### src/rtl/count_match_pulse_pkg.sv
// Shared types and constants for the count-match pulse generator.
package count_match_pulse_pkg;

  // Control FSM states; encodings are fixed so downstream debug taps can decode them.
  typedef enum logic [1:0] {
    StIdle    = 2'd0,
    StArmed   = 2'd1,
    StPulse   = 2'd2,
    StHoldoff = 2'd3
  } state_e;

  // Width of the optional missed-hit counter.
  localparam int unsigned MissedWidth = 8;

  function automatic int unsigned max_u(input int unsigned a, input int unsigned b);
    return (a > b) ? a : b;
  endfunction

endpackage

### src/rtl/count_match_cmp.sv
// Registered stage-1 comparator: flags a qualified count equal to the match value.
module count_match_cmp
  import count_match_pulse_pkg::*;
#(
  parameter int unsigned DATA_WIDTH = 8
) (
  input  logic                  clk,
  input  logic                  rst,
  input  logic                  en,
  input  logic [DATA_WIDTH-1:0] count,
  input  logic [DATA_WIDTH-1:0] match_val,
  output logic                  hit_q
);

  // Full-width equality, qualified by en; a hit seen during reset is dropped.
  always_ff @(posedge clk) begin
    if (rst) begin
      hit_q <= 1'b0;
    end else begin
      hit_q <= en & (count == match_val);
    end
  end

endmodule

### src/rtl/count_match_pulse.sv
// Count-match pulse generator: arms, waits for a registered count hit, emits a
// fixed-length pulse followed by an optional hold-off, in periodic or one-shot mode.
// Optional feature: define COUNT_MATCH_PULSE_MISSED_EN to add the saturating
// 'missed' counter of hits that arrive while busy.
module count_match_pulse
  import count_match_pulse_pkg::*;
#(
  parameter string       ARCHITECTURE = "BEHAVIORAL",
  parameter int unsigned DATA_WIDTH   = 8,
  parameter int unsigned PULSE_LEN    = 4,
  parameter int unsigned HOLDOFF      = 2
) (
  input  logic                  clk,
  input  logic                  rst,
  input  logic                  en,
  input  logic [DATA_WIDTH-1:0] count,
  input  logic [DATA_WIDTH-1:0] match_val,
  input  logic                  arm,
  input  logic                  one_shot,
  input  logic                  disarm,
  output logic                  pulse,
  output logic                  armed,
  output logic                  busy,
  output logic                  done
`ifdef COUNT_MATCH_PULSE_MISSED_EN
  ,
  output logic [MissedWidth-1:0] missed
`endif
);

  // Shared length counter covers both the pulse and the hold-off phases.
  localparam int unsigned LenW = $clog2(max_u(PULSE_LEN, HOLDOFF) + 1);
  localparam logic [LenW-1:0] PulseLoad = LenW'(PULSE_LEN - 1);
  localparam logic [LenW-1:0] HoldLoad  = LenW'((HOLDOFF > 0) ? HOLDOFF - 1 : 0);

  if (ARCHITECTURE != "BEHAVIORAL") begin : g_arch_check
    $error("count_match_pulse: only BEHAVIORAL architecture is implemented");
  end
  if (PULSE_LEN < 1) begin : g_len_check
    $error("count_match_pulse: PULSE_LEN must be at least 1");
  end

  logic            hit_q;
  state_e          state_q, state_d;
  logic [LenW-1:0] len_q, len_d;
  logic            mode_q, mode_d;
  logic            done_q, done_d;
  logic            cycle_end;

  count_match_cmp #(
    .DATA_WIDTH(DATA_WIDTH)
  ) u_cmp (
    .clk      (clk),
    .rst      (rst),
    .en       (en),
    .count    (count),
    .match_val(match_val),
    .hit_q    (hit_q)
  );

  // Next-state, length counter and done strobe; disarm overrides everything.
  always_comb begin
    state_d   = state_q;
    len_d     = len_q;
    mode_d    = mode_q;
    done_d    = 1'b0;
    cycle_end = 1'b0;
    if (disarm) begin
      state_d = StIdle;
      len_d   = '0;
    end else begin
      unique case (state_q)
        StIdle: begin
          if (arm) begin
            state_d = StArmed;
            mode_d  = one_shot;
          end
        end
        StArmed: begin
          if (hit_q) begin
            state_d = StPulse;
            len_d   = PulseLoad;
          end
        end
        StPulse: begin
          if (len_q == '0) begin
            if (HOLDOFF > 0) begin
              state_d = StHoldoff;
              len_d   = HoldLoad;
            end else begin
              cycle_end = 1'b1;
            end
          end else begin
            len_d = len_q - LenW'(1);
          end
        end
        StHoldoff: begin
          if (len_q == '0) begin
            cycle_end = 1'b1;
          end else begin
            len_d = len_q - LenW'(1);
          end
        end
        default: state_d = StIdle;
      endcase
      // Periodic mode re-arms; one-shot retires to idle and flags completion.
      if (cycle_end) begin
        state_d = mode_q ? StIdle : StArmed;
        done_d  = mode_q;
      end
    end
  end

  // State, counter, mode and done registers.
  always_ff @(posedge clk) begin
    if (rst) begin
      state_q <= StIdle;
      len_q   <= '0;
      mode_q  <= 1'b0;
      done_q  <= 1'b0;
    end else begin
      state_q <= state_d;
      len_q   <= len_d;
      mode_q  <= mode_d;
      done_q  <= done_d;
    end
  end

  assign pulse = (state_q == StPulse);
  assign armed = (state_q == StArmed);
  assign busy  = (state_q == StPulse) || (state_q == StHoldoff);
  assign done  = done_q;

`ifdef COUNT_MATCH_PULSE_MISSED_EN
  logic [MissedWidth-1:0] missed_q;
  logic                   arm_acc;

  assign arm_acc = (state_q == StIdle) && arm && !disarm;

  // Saturating count of hits that land while a pulse/hold-off is in progress.
  always_ff @(posedge clk) begin
    if (rst) begin
      missed_q <= '0;
    end else if (arm_acc) begin
      missed_q <= '0;
    end else if (hit_q && busy && (missed_q != '1)) begin
      missed_q <= missed_q + MissedWidth'(1);
    end
  end

  assign missed = missed_q;
`endif

endmodule

### config.mk
export PLATFORM = ihp-sg13g2
export DESIGN_NAME = count_match_pulse
export DESIGN_NICKNAME = d
export VERILOG_FILES = /design/src/rtl/count_match_pulse_pkg.sv /design/src/rtl/count_match_cmp.sv /design/src/rtl/count_match_pulse.sv
export SDC_FILE = /design/constraint.sdc
export NUM_CORES = 1
export LEC_CHECK = 0
export BUFFER_PORTS_ARGS = -buffer_cell sg13g2_buf_2
export CORE_AREA = 20 20 83 86
export DETAILED_ROUTE_END_ITERATION = 10
export DIE_AREA = 0 0 103 106
export GPL_TIMING_DRIVEN = 0
export PLACE_DENSITY = 0.44
export SLEW_MARGIN = 20
export SYNTH_ARGS = -nofsm -noshare
export SYNTH_HDL_FRONTEND = slang
export SYNTH_SLANG_ARGS = --single-unit
export TNS_END_PERCENT = 30
### constraint.sdc
create_clock -name clk -period 1.4 [get_ports clk]
set_input_delay 0.28 -clock clk [delete_from_list [all_inputs] [get_ports clk]]
set_output_delay 0.28 -clock clk [all_outputs]
set_load 0.02 [all_outputs]
### ihp-sg13g2_excerpts/config.mk
# From ihp-sg13g2/config.mk (excerpt)
# A value set with ?= is a default, which the design's own settings replace.
export DONT_USE_CELLS += \
sg13g2_lgcp_1 \
sg13g2_sighold \
sg13g2_slgcp_1 \
sg13g2_dfrbp_2
export MIN_ROUTING_LAYER    ?= Metal2
export MAX_ROUTING_LAYER    ?= Metal5
### ihp-sg13g2_excerpts/tech.lef
# From ihp-sg13g2/lef/sg13g2_tech.lef (excerpt)
LAYER Metal1
  TYPE ROUTING ;
  DIRECTION HORIZONTAL ;
  PITCH 0.42 ;
  WIDTH 0.16 ;
END Metal1
LAYER Metal2
  TYPE ROUTING ;
  DIRECTION VERTICAL ;
  PITCH 0.48 ;
  WIDTH 0.20 ;
END Metal2
LAYER Metal3
  TYPE ROUTING ;
  DIRECTION HORIZONTAL ;
  PITCH 0.42 ;
  WIDTH 0.20 ;
END Metal3
LAYER Metal4
  TYPE ROUTING ;
  DIRECTION VERTICAL ;
  PITCH 0.48 ;
  WIDTH 0.20 ;
END Metal4
LAYER Metal5
  TYPE ROUTING ;
  DIRECTION HORIZONTAL ;
  PITCH 0.42 ;
  WIDTH 0.20 ;
END Metal5
# From ihp-sg13g2/lef/sg13g2_stdcell.lef (excerpt)
SITE CoreSite
  CLASS CORE ;
  SIZE 0.48 BY 3.78 ;
END CoreSite
### ihp-sg13g2_excerpts/setRC.tcl
# From ihp-sg13g2/setRC.tcl (excerpt)
# kohm/um and pF/um, for estimates until the routed wires are extracted.
set_layer_rc -layer Metal2 -resistance 2.53519E-03 -capacitance 1.69121E-04
set_layer_rc -layer Metal3 -resistance 1.54329E-03 -capacitance 1.82832E-04
set_layer_rc -layer Metal4 -resistance 6.31424E-04 -capacitance 1.66454E-04
set_layer_rc -layer Metal5 -resistance 6.84051E-04 -capacitance 8.57431E-05
set_wire_rc -signal -resistance 2.07259E-03 -capacitance 1.73072E-04
set_wire_rc -clock -resistance 2.48603E-03 -capacitance 1.44812E-04
### ihp-sg13g2_excerpts/cells.lib
/* Parts of the Liberty data used for synthesis and timing (excerpt, values as in the source). It
   holds, for a selection of cell families, the type with the most instances after synthesis of run
   1. Some cells of the worst setup path after synthesis of run 1 are included. Some of that path's
   arcs have their delay table, with only the index points near the path's slews and loads. Where
   several tables fit an arc's edges, the slowest sets its delay; tables that set no delay on this
   path are left out. Further tables are examples, with their first few index points only. Other
   cells, attributes and tables are omitted. */
/* ihp-sg13g2/lib/sg13g2_stdcell_typ_1p20V_25C.lib */
library (sg13g2_stdcell_typ_1p20V_25C) {
  delay_model : table_lookup;
  capacitive_load_unit (1,pf);
  leakage_power_unit : "1pW";
  time_unit : "1ns";
  voltage_unit : "1V";
  input_threshold_pct_fall : 50;
  input_threshold_pct_rise : 50;
  nom_temperature : 25;
  nom_voltage : 1.2;
  output_threshold_pct_fall : 50;
  output_threshold_pct_rise : 50;
  slew_lower_threshold_pct_fall : 20;
  slew_lower_threshold_pct_rise : 20;
  slew_upper_threshold_pct_fall : 80;
  slew_upper_threshold_pct_rise : 80;
  operating_conditions (sg13g2_stdcell_typ_1p20V_25C) {
    process : 1;
    temperature : 25;
    voltage : 1.2;
  }
  power_lut_template (POWER_7x7ds1) {
    variable_1 : input_transition_time;
    variable_2 : total_output_net_capacitance;
  }
  lu_table_template (TIMING_DELAY_7x7ds1) {
    variable_1 : input_net_transition;
    variable_2 : total_output_net_capacitance;
  }
  power_lut_template (passive_POWER_7x1ds1) {
    variable_1 : input_transition_time;
  }
  cell (sg13g2_dfrbpq_1) {
    area : 48.9888;
    cell_leakage_power : 510.516;
    pin (Q) {
      direction : "output";
      function : "IQ";
      max_capacitance : 0.3;
    }
    pin (CLK) {
      direction : "input";
      capacitance : 0.00276968;
      rise_capacitance : 0.00296935;
      fall_capacitance : 0.00253673;
      internal_power () {
        rise_power (passive_POWER_7x1ds1) {
          index_1 ("0.0186, 0.0966");
          values ( \
            "0.0110468, 0.0106605" \
          );
        }
      }
    }
    pin (D) {
      direction : "input";
      capacitance : 0.00141962;
      rise_capacitance : 0.00140953;
      fall_capacitance : 0.00142972;
    }
    pin (RESET_B) {
      direction : "input";
      capacitance : 0.00508666;
      rise_capacitance : 0.00509659;
      fall_capacitance : 0.00507838;
    }
    ff (IQ,IQN) {
      clear : "RESET_B'";
      clocked_on : "CLK";
      next_state : "D";
    }
  }
  cell (sg13g2_nand4_1) {
    area : 10.8864;
    pin (Y) {
      direction : "output";
      function : "!(A*B*C*D)";
      max_capacitance : 0.3;
      timing () {
        related_pin : "D";
        timing_sense : negative_unate;
        timing_type : combinational;
        cell_fall (TIMING_DELAY_7x7ds1) {
          index_1 ("0.0966, 0.174");
          index_2 ("0.001, 0.0234, 0.039");
          values ( \
            "0.108794, 0.289985, 0.412895", \
            "0.1265, 0.313436, 0.436884" \
          );
        }
      }
    }
    pin (A) {
      direction : "input";
      capacitance : 0.00287103;
      rise_capacitance : 0.00290247;
      fall_capacitance : 0.00283958;
    }
    pin (B) {
      direction : "input";
      capacitance : 0.00301034;
      rise_capacitance : 0.00310698;
      fall_capacitance : 0.00291369;
    }
    pin (C) {
      direction : "input";
      capacitance : 0.00302907;
      rise_capacitance : 0.00313842;
      fall_capacitance : 0.00291972;
    }
    pin (D) {
      direction : "input";
      capacitance : 0.00299934;
      rise_capacitance : 0.00312127;
      fall_capacitance : 0.00287742;
    }
  }
  cell (sg13g2_nor2_1) {
    area : 7.2576;
    cell_leakage_power : 82.9235;
    pin (Y) {
      direction : "output";
      function : "!(A+B)";
      max_capacitance : 0.3;
    }
    pin (A) {
      direction : "input";
      capacitance : 0.00304068;
      rise_capacitance : 0.00301218;
      fall_capacitance : 0.00306918;
    }
    pin (B) {
      direction : "input";
      capacitance : 0.00291906;
      rise_capacitance : 0.00299277;
      fall_capacitance : 0.00284534;
    }
  }
  cell (sg13g2_nor4_1) {
    area : 10.8864;
    pin (Y) {
      direction : "output";
      function : "!(A+B+C+D)";
      max_capacitance : 0.3;
      timing () {
        related_pin : "A";
        timing_sense : negative_unate;
        timing_type : combinational;
        cell_rise (TIMING_DELAY_7x7ds1) {
          index_1 ("0.0186, 0.0966");
          index_2 ("0.001, 0.0234");
          values ( \
            "0.11587, 0.382602", \
            "0.141161, 0.408673" \
          );
        }
      }
    }
    pin (A) {
      direction : "input";
      capacitance : 0.00298675;
      rise_capacitance : 0.0029524;
      fall_capacitance : 0.00302109;
    }
    pin (B) {
      direction : "input";
      capacitance : 0.003003;
      rise_capacitance : 0.00299387;
      fall_capacitance : 0.00301212;
    }
    pin (C) {
      direction : "input";
      capacitance : 0.00297233;
      rise_capacitance : 0.00298617;
      fall_capacitance : 0.00295848;
    }
    pin (D) {
      direction : "input";
      capacitance : 0.00283259;
      rise_capacitance : 0.00292446;
      fall_capacitance : 0.00274073;
    }
  }
  cell (sg13g2_nor4_2) {
    area : 21.7728;
    pin (Y) {
      direction : "output";
      function : "!(A+B+C+D)";
      max_capacitance : 0.6;
      timing () {
        related_pin : "C";
        timing_sense : negative_unate;
        timing_type : combinational;
        cell_rise (TIMING_DELAY_7x7ds1) {
          index_1 ("0.0966, 0.174, 0.3294");
          index_2 ("0.001, 0.0468");
          values ( \
            "0.115165, 0.392629", \
            "0.13108, 0.416917", \
            "0.153907, 0.466131" \
          );
        }
      }
    }
    pin (A) {
      direction : "input";
      capacitance : 0.00575888;
      rise_capacitance : 0.00569235;
      fall_capacitance : 0.0058254;
    }
    pin (B) {
      direction : "input";
      capacitance : 0.00571716;
      rise_capacitance : 0.00569981;
      fall_capacitance : 0.0057345;
    }
    pin (C) {
      direction : "input";
      capacitance : 0.00567206;
      rise_capacitance : 0.00570015;
      fall_capacitance : 0.00564397;
    }
    pin (D) {
      direction : "input";
      capacitance : 0.00553397;
      rise_capacitance : 0.00571868;
      fall_capacitance : 0.00534926;
    }
  }
  cell (sg13g2_xor2_1) {
    area : 14.5152;
    cell_leakage_power : 184.817;
    pin (X) {
      direction : "output";
      function : "(A^B)";
      max_capacitance : 0.3;
      timing () {
        related_pin : "A";
        timing_sense : positive_unate;
        timing_type : combinational;
        when : "!B";
        cell_fall (TIMING_DELAY_7x7ds1) {
          index_1 ("0.0186, 0.0966");
          index_2 ("0.001, 0.0234");
          values ( \
            "0.0876569, 0.14919", \
            "0.116582, 0.179129" \
          );
        }
      }
      internal_power () {
        related_pin : "B";
        rise_power (POWER_7x7ds1) {
          index_1 ("0.0186, 0.0966");
          index_2 ("0.001, 0.0234");
          values ( \
            "0.00742155, 0.00698425", \
            "0.00669373, 0.00663575" \
          );
        }
      }
    }
    pin (A) {
      direction : "input";
      capacitance : 0.00574527;
      rise_capacitance : 0.00581365;
      fall_capacitance : 0.00567688;
    }
    pin (B) {
      direction : "input";
      capacitance : 0.00513561;
      rise_capacitance : 0.00521677;
      fall_capacitance : 0.00505445;
    }
  }
}
* Use of the excerpt's cells after synthesis of run 1
Instances and area:
- dfrbpq_1 | count 8, total area 391.9 um^2
- nor2_1 | count 8, total area 58.1 um^2
- xor2_1 | count 5, total area 72.6 um^2
- nand4_1 | count 2, total area 21.8 um^2
- nor4_1 | count 2, total area 21.8 um^2
- nor4_2 | count 1, total area 21.8 um^2
- other types (14) | count 28, total area 299.4 um^2
- all cells | count 54, total area 887.2 um^2

* Cell delays on the worst setup path before layout of run 1
No wires, ideal clock.
Start of the path: path type in2reg, arrival at the input port 0.2800 ns
Arcs:
- xor2_1 | timing arc A -> X, transitions fall -> fall, slew at the input 0.0000 ns, fanout 1, load 0.0030 pF, arc delay 0.0863 ns, output arrival 0.3663 ns
- nor4_1 | timing arc A -> Y, transitions fall -> rise, slew at the input 0.0369 ns, fanout 1, load 0.0031 pF, arc delay 0.1471 ns, output arrival 0.5134 ns
- nand4_1 | timing arc D -> Y, transitions rise -> fall, slew at the input 0.1165 ns, fanout 1, load 0.0056 pF, arc delay 0.1512 ns, output arrival 0.6646 ns
- nor4_2 | timing arc C -> Y, transitions fall -> rise, slew at the input 0.1034 ns, fanout 1, load 0.0014 pF, arc delay 0.1190 ns, output arrival 0.7836 ns
At the end point: data arrival time 0.7836 ns, data required time 1.2641 ns, slack 0.4805 ns

==> results_dict.tcl, run 1 <==
set metrics [dict create \
    ant_nets 0 \
    cp_top_family "buffers and inverters" \
    tightest_slew_ps 207 \
    grt_max_degree 9 \
    ys_seq_area_share_pct 44.2 \
    fp.dieW_um 103 \
    floorplan.die.height_um 106 \
    tritoncts "done" \
    clock.fmax_ghz 0.830 \
    multi_input_area_um2 443 \
    initial_core_util_pct 23.5 \
    cts_hold_buf 0 \
    cp_max_fo 8 \
    cts_root_buf "buf_2" \
    place_inst 87 \
    clockBufferDepth 2 \
    skew_ps 3.41 \
    core_um2 3770 \
    slew_viol_final 0 \
    p_leak_nw 162 \
    synth_cell_types 20 \
    grt_pass1_wl_um 3140 \
    grt_usage_pct 2.70 \
    fill_cells 271 \
    syn_inst 54 \
    drtIter0Drc 27 \
    port_buffers 25 \
    clk_latency_ps 150 \
    routabilityCongestion 0.583 \
    p_per_area_nw_per_um2 379 \
    wl_metal2_um 856 \
    rows 16 \
    synth_compound_gate_area_share_pct 6.75 \
    path_cells "buf_8 -> buf_1 -> inv_1 -> nor2_1 -> buf_2" \
    grt_pass1_vias 519 \
    start_kind "flop" \
    maxCapViolations 0 \
    synthesis.area_um2 887 \
    setup_viol 0 \
    hold_class "primary input to flop" \
    synthXorXnorAreaFrac_pct 13.1 \
    antenna_found_initial 0 \
    drv_fanout 0 \
    diodes 0 \
    final-seq-area_um2 392 \
    final_util_pct 31.8 \
    taps 0 \
    slowest_delay_ps 200 \
    timing.final.crit_share_pct 86.1 \
    dr_total_vias 450 \
    layout_commonest_cell "buf_2" \
    wire_per_inst_um 21.5 \
    vdd_ir_drop_max_uv 2220 \
    critPathArrivalTime_ps 920 \
    metal4_length_um 8 \
    drive_above_1_share_pct 33.3 \
    placed_cell_area_um2 1170 \
    crit_type "flop to output port" \
    vias_per_cell 5.00 \
    synth-simple-area-share_pct 28.0 \
    drc 0 \
    wl_um 1930 \
    fin_tns_setup_ps 0 \
    slowest_stage "dfrbpq_1" \
    synth.avg_cell_area_um2 16.4 \
    synth_mux_area_share_pct 2.04 \
    final_cells 90 \
    cts.sinks 8 \
    nets 114 \
    fin_crit_ps 1200 \
    yosys_register_bits 8 \
    hold_viol_final 0 \
    postCtsSetupRepairBufs 0 \
    post_cts_resize_count 0 \
    final_cell_mix "buf_2 (28), nor2_1 (8), dfrbpq_1 (8), tiehi (8), xor2_1 (5)" \
    worstPathRequired_ps 1120 \
    h-tree-depth 1 \
    rsz0062_at_grt "no" \
    cts_buffers 3 \
    synth_comb_area_leader "simple AND/OR/NAND/NOR gates" \
    dp_hpwl_um 1620 \
    io-pin-count 26 \
    max_slew_margin_pct 91.7 \
    die_area_um2 10900 \
    end_kind "output port" \
    syn2layout_area_growth_pct 35.2 \
    first_pass_iters 3 \
    fin_area_um2 1200 \
    outcome "complete, no violations" \
    crit_buf_inv 4 \
    grt_overflow_total 0 \
    ys.warnings.count 1 \
    clk_pin_slew_ps 50 \
    wl_metal3_um 1070 \
]
worst reg2reg max path, stage delays in order, from the launching register on:
cell and delay, ps:
dfrbpq_1 200, buf_8 80, buf_1 160, inv_1 100, nor3_1 200, and4_1 200
state kept, by name, summed over array words and instances, names as in the netlist:
name         cells
u_cmp.hit_q      1
done             1
mode_q           1
state_q          2
len_q            3
synthesized netlist by cell type (all sizes together):
cell type	instances	area, um2
nor2b	3	27.2
nand4	2	21.8
mux2	1	18.1
nand2b	1	9.07
inv	4	21.8
buf	1	23.6
nand2	2	14.5
nor2	8	58.1
dfrbpq	8	392
and4	2	29.0
a21o	1	12.7
nor4	3	43.5
xnor2	3	43.5
xor2	5	72.6
or2	1	9.07
a221oi	2	29.0
nor3	4	36.3
a21oi	2	18.1
tiehi	1	7.26
final timing paths:
check / from / to / slack, ps / cells past startpoint
worst max-delay path: state_q[1] / pulse / 200 / 5
worst min-delay path: rst / mode_q / 270 / 2
worst max register to register: state_q[1] / done / 350 / 5
worst min register to register: len_q[2] / len_q[2] / 310 / 2
kinds of logic (layout without fill, tap and decap cells):
family / count (synthesis) / in the layout
and+or+nand+nor: 26 / 26
xor gates and xnor gates: 8 / 8
DFF: 8 / 8
AOI/OAI and AO/OA: 5 / 5
buffers and inverters: 5 / 34
other: 1 / 8
muxes: 1 / 1
area by class of cell:
cell class	count	area share, %
Buffer	1	1.97
Clock buffer	3	2.27
Inverter	4	1.82
Multi-Input combinational cell	40	36.9
Sequential cell	8	32.7
Tie cell	8	4.84
Timing Repair Buffer	26	19.5
layer usage:
metal,vias up,GRT usage (%),part of all wire [%]
Metal1,258,-,-
Metal2,190,5.61,44
Metal3,2,5.20,55
Metal4,0,0,0.41
Metal5,-,0,0
per-stage QoR:
stage / hold slack [ps] / power [mW] / setup slack [ps]
2_1_floorplan: 272 / 0.340 / 480
3_3_place_gp: 296 / 0.365 / 337
3_5_place_dp: 293 / 0.366 / 351
4_1_cts: 266 / 0.459 / 181
5_1_grt: 277 / 0.473 / 106
6_report: 266 / 0.454 / 195
power breakdown:
| group | switching (mW) | internal [mW] | total, mW |
|---|---|---|---|
| Combinational | 0.0194 | 0.0290 | 0.0484 |
| Clock | 0.0499 | 0.0424 | 0.0924 |
| Sequential | 0.00242 | 0.311 | 0.313 |
Note: power is estimated with default switching activity, not from simulation.
==> run 2: changes to the inputs <==
--- a/config.mk
+++ b/config.mk
@@ -11,6 +11,7 @@
 export DIE_AREA = 0 0 103 106
 export GPL_TIMING_DRIVEN = 0
 export PLACE_DENSITY = 0.44
+export REMOVE_ABC_BUFFERS = 1
 export SLEW_MARGIN = 20
 export SYNTH_ARGS = -nofsm -noshare
 export SYNTH_HDL_FRONTEND = slang
==> results_dict.tcl, run 2 (synthesized netlist as in run 1, its figures left out) <==
set metrics [dict create \
    syn2layout_area_growth_pct 32.5 \
    post_cts_resize_count 0 \
    outcome "complete, no violations" \
    dp_hpwl_um 1610 \
    rows 16 \
    wl_um 1890 \
    rsz0062_at_grt "no" \
    cts_root_buf "buf_2" \
    drv_fanout 0 \
    drtIter0Drc 23 \
    largest_register_ffs 3 \
    diodes 0 \
    vdd_ir_drop_max_uv 2000 \
    ant_nets 0 \
    busiest_layer "Metal2" \
    layout_commonest_cell "buf_2" \
    initial_core_util_pct 23.5 \
    grtUsagemetal3_pct 4.67 \
    io-pin-count 26 \
    first_pass_iters 3 \
    drive_above_1_share_pct 32.6 \
    p_per_area_nw_per_um2 383 \
    routabilityCongestion 0.580 \
    drc 0 \
    crit_type "flop to output port" \
    multi_input_area_um2 443 \
    end_kind "output port" \
    wire_per_inst_um 21.2 \
    clk_pin_slew_ps 50 \
    grt_pass1_vias 483 \
    place_inst 86 \
    worstPathRequired_ps 1120 \
    max_slew_margin_pct 92.3 \
    tightest_slew_ps 194 \
    antenna_found_initial 0 \
    dr_total_vias 434 \
    grt_overflow_total 0 \
    setup_viol 0 \
    top_regs "len_q (3), state_q (2)" \
    floorplan.die.height_um 106 \
    final_cells 89 \
    timing.final.crit_share_pct 81.8 \
    p_leak_nw 165 \
    grt_pass1_wl_um 3070 \
    postCtsSetupRepairBufs 0 \
    final-seq-area_um2 392 \
    hold_class "primary input to flop" \
    fill_cells 261 \
    slew_viol_final 0 \
    final_cell_mix "buf_2 (28), nor2_1 (8), dfrbpq_1 (8), tiehi (8), xor2_1 (5)" \
    start_kind "flop" \
    fin_tns_setup_ps 0 \
    clk_latency_ps 150 \
    h-tree-depth 1 \
    clock.fmax_ghz 0.873 \
    critPathArrivalTime_ps 870 \
    cts.sinks 8 \
    use_metal2_pct 6.39 \
    vias_per_cell 4.88 \
    cts_hold_buf 0 \
    cp_max_fo 8 \
    fin_crit_ps 1150 \
    die_area_um2 10900 \
    grt_max_degree 9 \
    nets 113 \
    fp.dieW_um 103 \
    max_flop_register "len_q" \
    maxCapViolations 0 \
    grt_usage_pct 2.71 \
    use_metal4_pct 0 \
    hold_viol_final 0 \
    tritoncts "done" \
    clockBufferDepth 2 \
    port_buffers 25 \
    core_um2 3770 \
    cts_buffers 3 \
    skew_ps 2.59 \
    taps 0 \
]
## run 2: cell types whose count changed in the layout (fill, tap and decap cells not counted)
cell	previous run	this run
buf_8	1	0
## run 2: layout make-up
cell class	instances	area share, %
sequential	8	33.3
inverter	4	1.85
clock buffer	3	2.31
multi-input combinational	40	37.7
timing repair buffer	26	19.9
tie	8	4.94
## run 2: critical path, cell delays in order (launching register included)
cell      delay [ps]
dfrbpq_1         200
buf_1            160
inv_1             90
nor2_1           120
buf_2            140
## run 2: final timing paths
| check | startpoint | end | slack [ps] | cells after the start |
|---|---|---|---|---|
| setup / recovery | state_q[1] | pulse | 250 | 4 |
| hold / removal | rst | mode_q | 280 | 2 |
| setup reg to reg | state_q[1] | done | 440 | 4 |
| hold reg to reg | mode_q | done | 300 | 1 |
## run 2: where the power goes
group / switching, mW / internal, mW
Combinational: 0.0193 / 0.0290
Sequential: 0.00219 / 0.311
Clock: 0.0464 / 0.0423
## run 2: through the flow
step / setup WS, ps / hold slack (ps) / utilization [%] / total power [mW] / cell area (um2)
CTS: 238 / 273 / 31.2 / 0.457 / 1180
detailed placement: 329 / 287 / 30.4 / 0.366 / 1150
floorplan: 480 / 272 / - / 0.340 / 914
global route: 137 / 274 / 31.2 / 0.471 / 1180
finish: 254 / 276 / 31.2 / 0.451 / 1180
global placement: 340 / 296 / 30.2 / 0.365 / 1140
## run 2: layer usage
layer | up-vias | wire length (um)
Metal4 | 0 | 23
Metal5 | - | 0
Metal3 | 4 | 948
Metal2 | 176 | 916
Metal1 | 254 | -
==> run 3: changes to the inputs <==
--- a/config.mk
+++ b/config.mk
@@ -10,7 +10,7 @@
 export DETAILED_ROUTE_END_ITERATION = 10
 export DIE_AREA = 0 0 103 106
 export GPL_TIMING_DRIVEN = 0
-export PLACE_DENSITY = 0.44
+export PLACE_DENSITY = 0.45
 export REMOVE_ABC_BUFFERS = 1
 export SLEW_MARGIN = 20
 export SYNTH_ARGS = -nofsm -noshare
==> constraint.sdc (replaced) <==
create_clock -name clk -period 0.95 [get_ports clk]
set_input_delay 0.19 -clock clk [delete_from_list [all_inputs] [get_ports clk]]
set_output_delay 0.19 -clock clk [all_outputs]
set_load 0.02 [all_outputs]
==> results_dict.tcl, run 3 (synthesized netlist as in run 1, its figures left out) <==
set metrics [dict create \
    outcome "complete, no violations" \
    p_leak_nw 164 \
    power_mw 0.664 \
    end_kind "output port" \
    fin_tns_setup_ps 0 \
    tightest_slew_ps 194 \
    start_kind "flop" \
    clock.fmax_ghz 1.14 \
    slew_viol_final 0 \
    worstPathRequired_ps 760 \
    fin_crit_ps 873 \
    grt_overflow_total 0 \
    max_flop_register "len_q" \
    syn2layout_area_growth_pct 35.8 \
    r2r_start "state_q[1]" \
    grt_pass1_wl_um 3150 \
    core_um2 3770 \
    nets 113 \
    reg2reg_slack_ps 100 \
    fin_area_um2 1200 \
    cp-startpoint "state_q[1]" \
    multi_input_area_um2 446 \
    clk_pin_slew_ps 50 \
    ant_nets 0 \
    grt_usage_pct 2.75 \
    reg2regPathDepth 4 \
    p_per_area_nw_per_um2 551 \
    drc 0 \
    layout_commonest_cell "buf_2" \
    diodes 0 \
    maxCapViolations 0 \
    rsz0062_at_grt "no" \
    skew_ps 1.63 \
    cts_root_buf "buf_2" \
    cts_buffers 3 \
    fp.dieW_um 103 \
    h-tree-depth 1 \
    tritoncts "done" \
    vias_per_cell 5.09 \
    setup_viol 0 \
    postCtsSetupRepairBufs 0 \
    clockBufferDepth 2 \
    dr_total_vias 453 \
    reg2reg_to "mode_q" \
    critPathArrivalTime_ps 680 \
    grt_max_degree 9 \
    cts_hold_buf 0 \
    crit_type "flop to output port" \
    routabilityCongestion 0.561 \
    die_area_um2 10900 \
    drive_above_1_share_pct 37.1 \
    drtIter0Drc 16 \
    vdd_ir_drop_max_uv 1300 \
    io-pin-count 26 \
    dp_hpwl_um 1670 \
    port_buffers 25 \
    taps 0 \
    largest_register_ffs 3 \
    fill_cells 267 \
    cts.sinks 8 \
    clk_latency_ps 150 \
    top_regs "len_q (3), state_q (2)" \
    floorplan.die.height_um 106 \
    antenna_found_initial 0 \
    grt_pass1_vias 518 \
    hold_class "primary input to flop" \
    endpoint "pulse" \
    cp_max_fo 8 \
    final_cell_mix "buf_2 (27), tiehi (8), nor2_1 (7), dfrbpq_1 (7), xor2_1 (5)" \
    hold_viol_final 0 \
    wire_per_inst_um 21.8 \
    max_slew_margin_pct 92.3 \
    initial_core_util_pct 23.5 \
    timing.final.crit_share_pct 91.9 \
    rows 16 \
    drv_fanout 0 \
    placed_cell_area_um2 1150 \
    wl_um 1940 \
    first_pass_iters 4 \
    final-seq-area_um2 394 \
]
run 3: routing by layer:
| metal | global-route usage, % | vias up | routed length [um] |
|---|---|---|---|
| Metal3 | 5.13 | 7 | 1060 |
| Metal2 | 5.93 | 192 | 865 |
| Metal4 | 0 | 0 | 12 |
| Metal5 | 0 | - | 0 |
| Metal1 | - | 254 | - |
run 3: power by group:
part           switching [mW]  internal (mW)
clock                  0.0676         0.0623
sequential            0.00351          0.459
combinational          0.0283         0.0428
run 3: final cells by class:
class | instances | share of cell area [%]
multi-input cells | 40 | 37.0
flip-flops and latches | 8 | 32.7
repair buffers | 26 | 21.2
tie cells | 8 | 4.82
clock buffers | 3 | 2.26
inverters | 4 | 1.96
run 3: worst max-delay path: stages (launching register included):
cell      delay, ps
dfrbpq_2        200
buf_4           110
inv_2            40
nor2_2           80
buf_8           100
run 3: worst min-delay path by stage:
stage                         from       end  slack, ps  cells after the start
after floorplan                rst    mode_q        240                      1
after global placement    len_q[2]  len_q[2]        290                      2
after detailed placement  len_q[2]  len_q[2]        290                      2
after CTS                      rst    mode_q        180                      2
after global routing           rst    mode_q        180                      2
final                          rst    mode_q        180                      2
run 3: repair_timing:
action                     in CTS  in global routing
resized for setup               3                  3
setup endpoints to repair       3                  4
pin swaps                       0                  1
gates cloned                    0                  0
run 3: stage by stage:
step / instances / setup WS [ps] / hold WS [ps] / util [%]
2_1_floorplan: 60 / 94.0 / 243 / -
3_3_place_gp: 85 / -28.6 / 293 / 30.2
3_5_place_dp: 86 / -35.9 / 292 / 30.4
4_1_cts: 89 / 5.18 / 185 / 31.4
5_1_grt: 89 / 11.4 / 178 / 31.9
6_report: 89 / 76.5 / 181 / 31.9
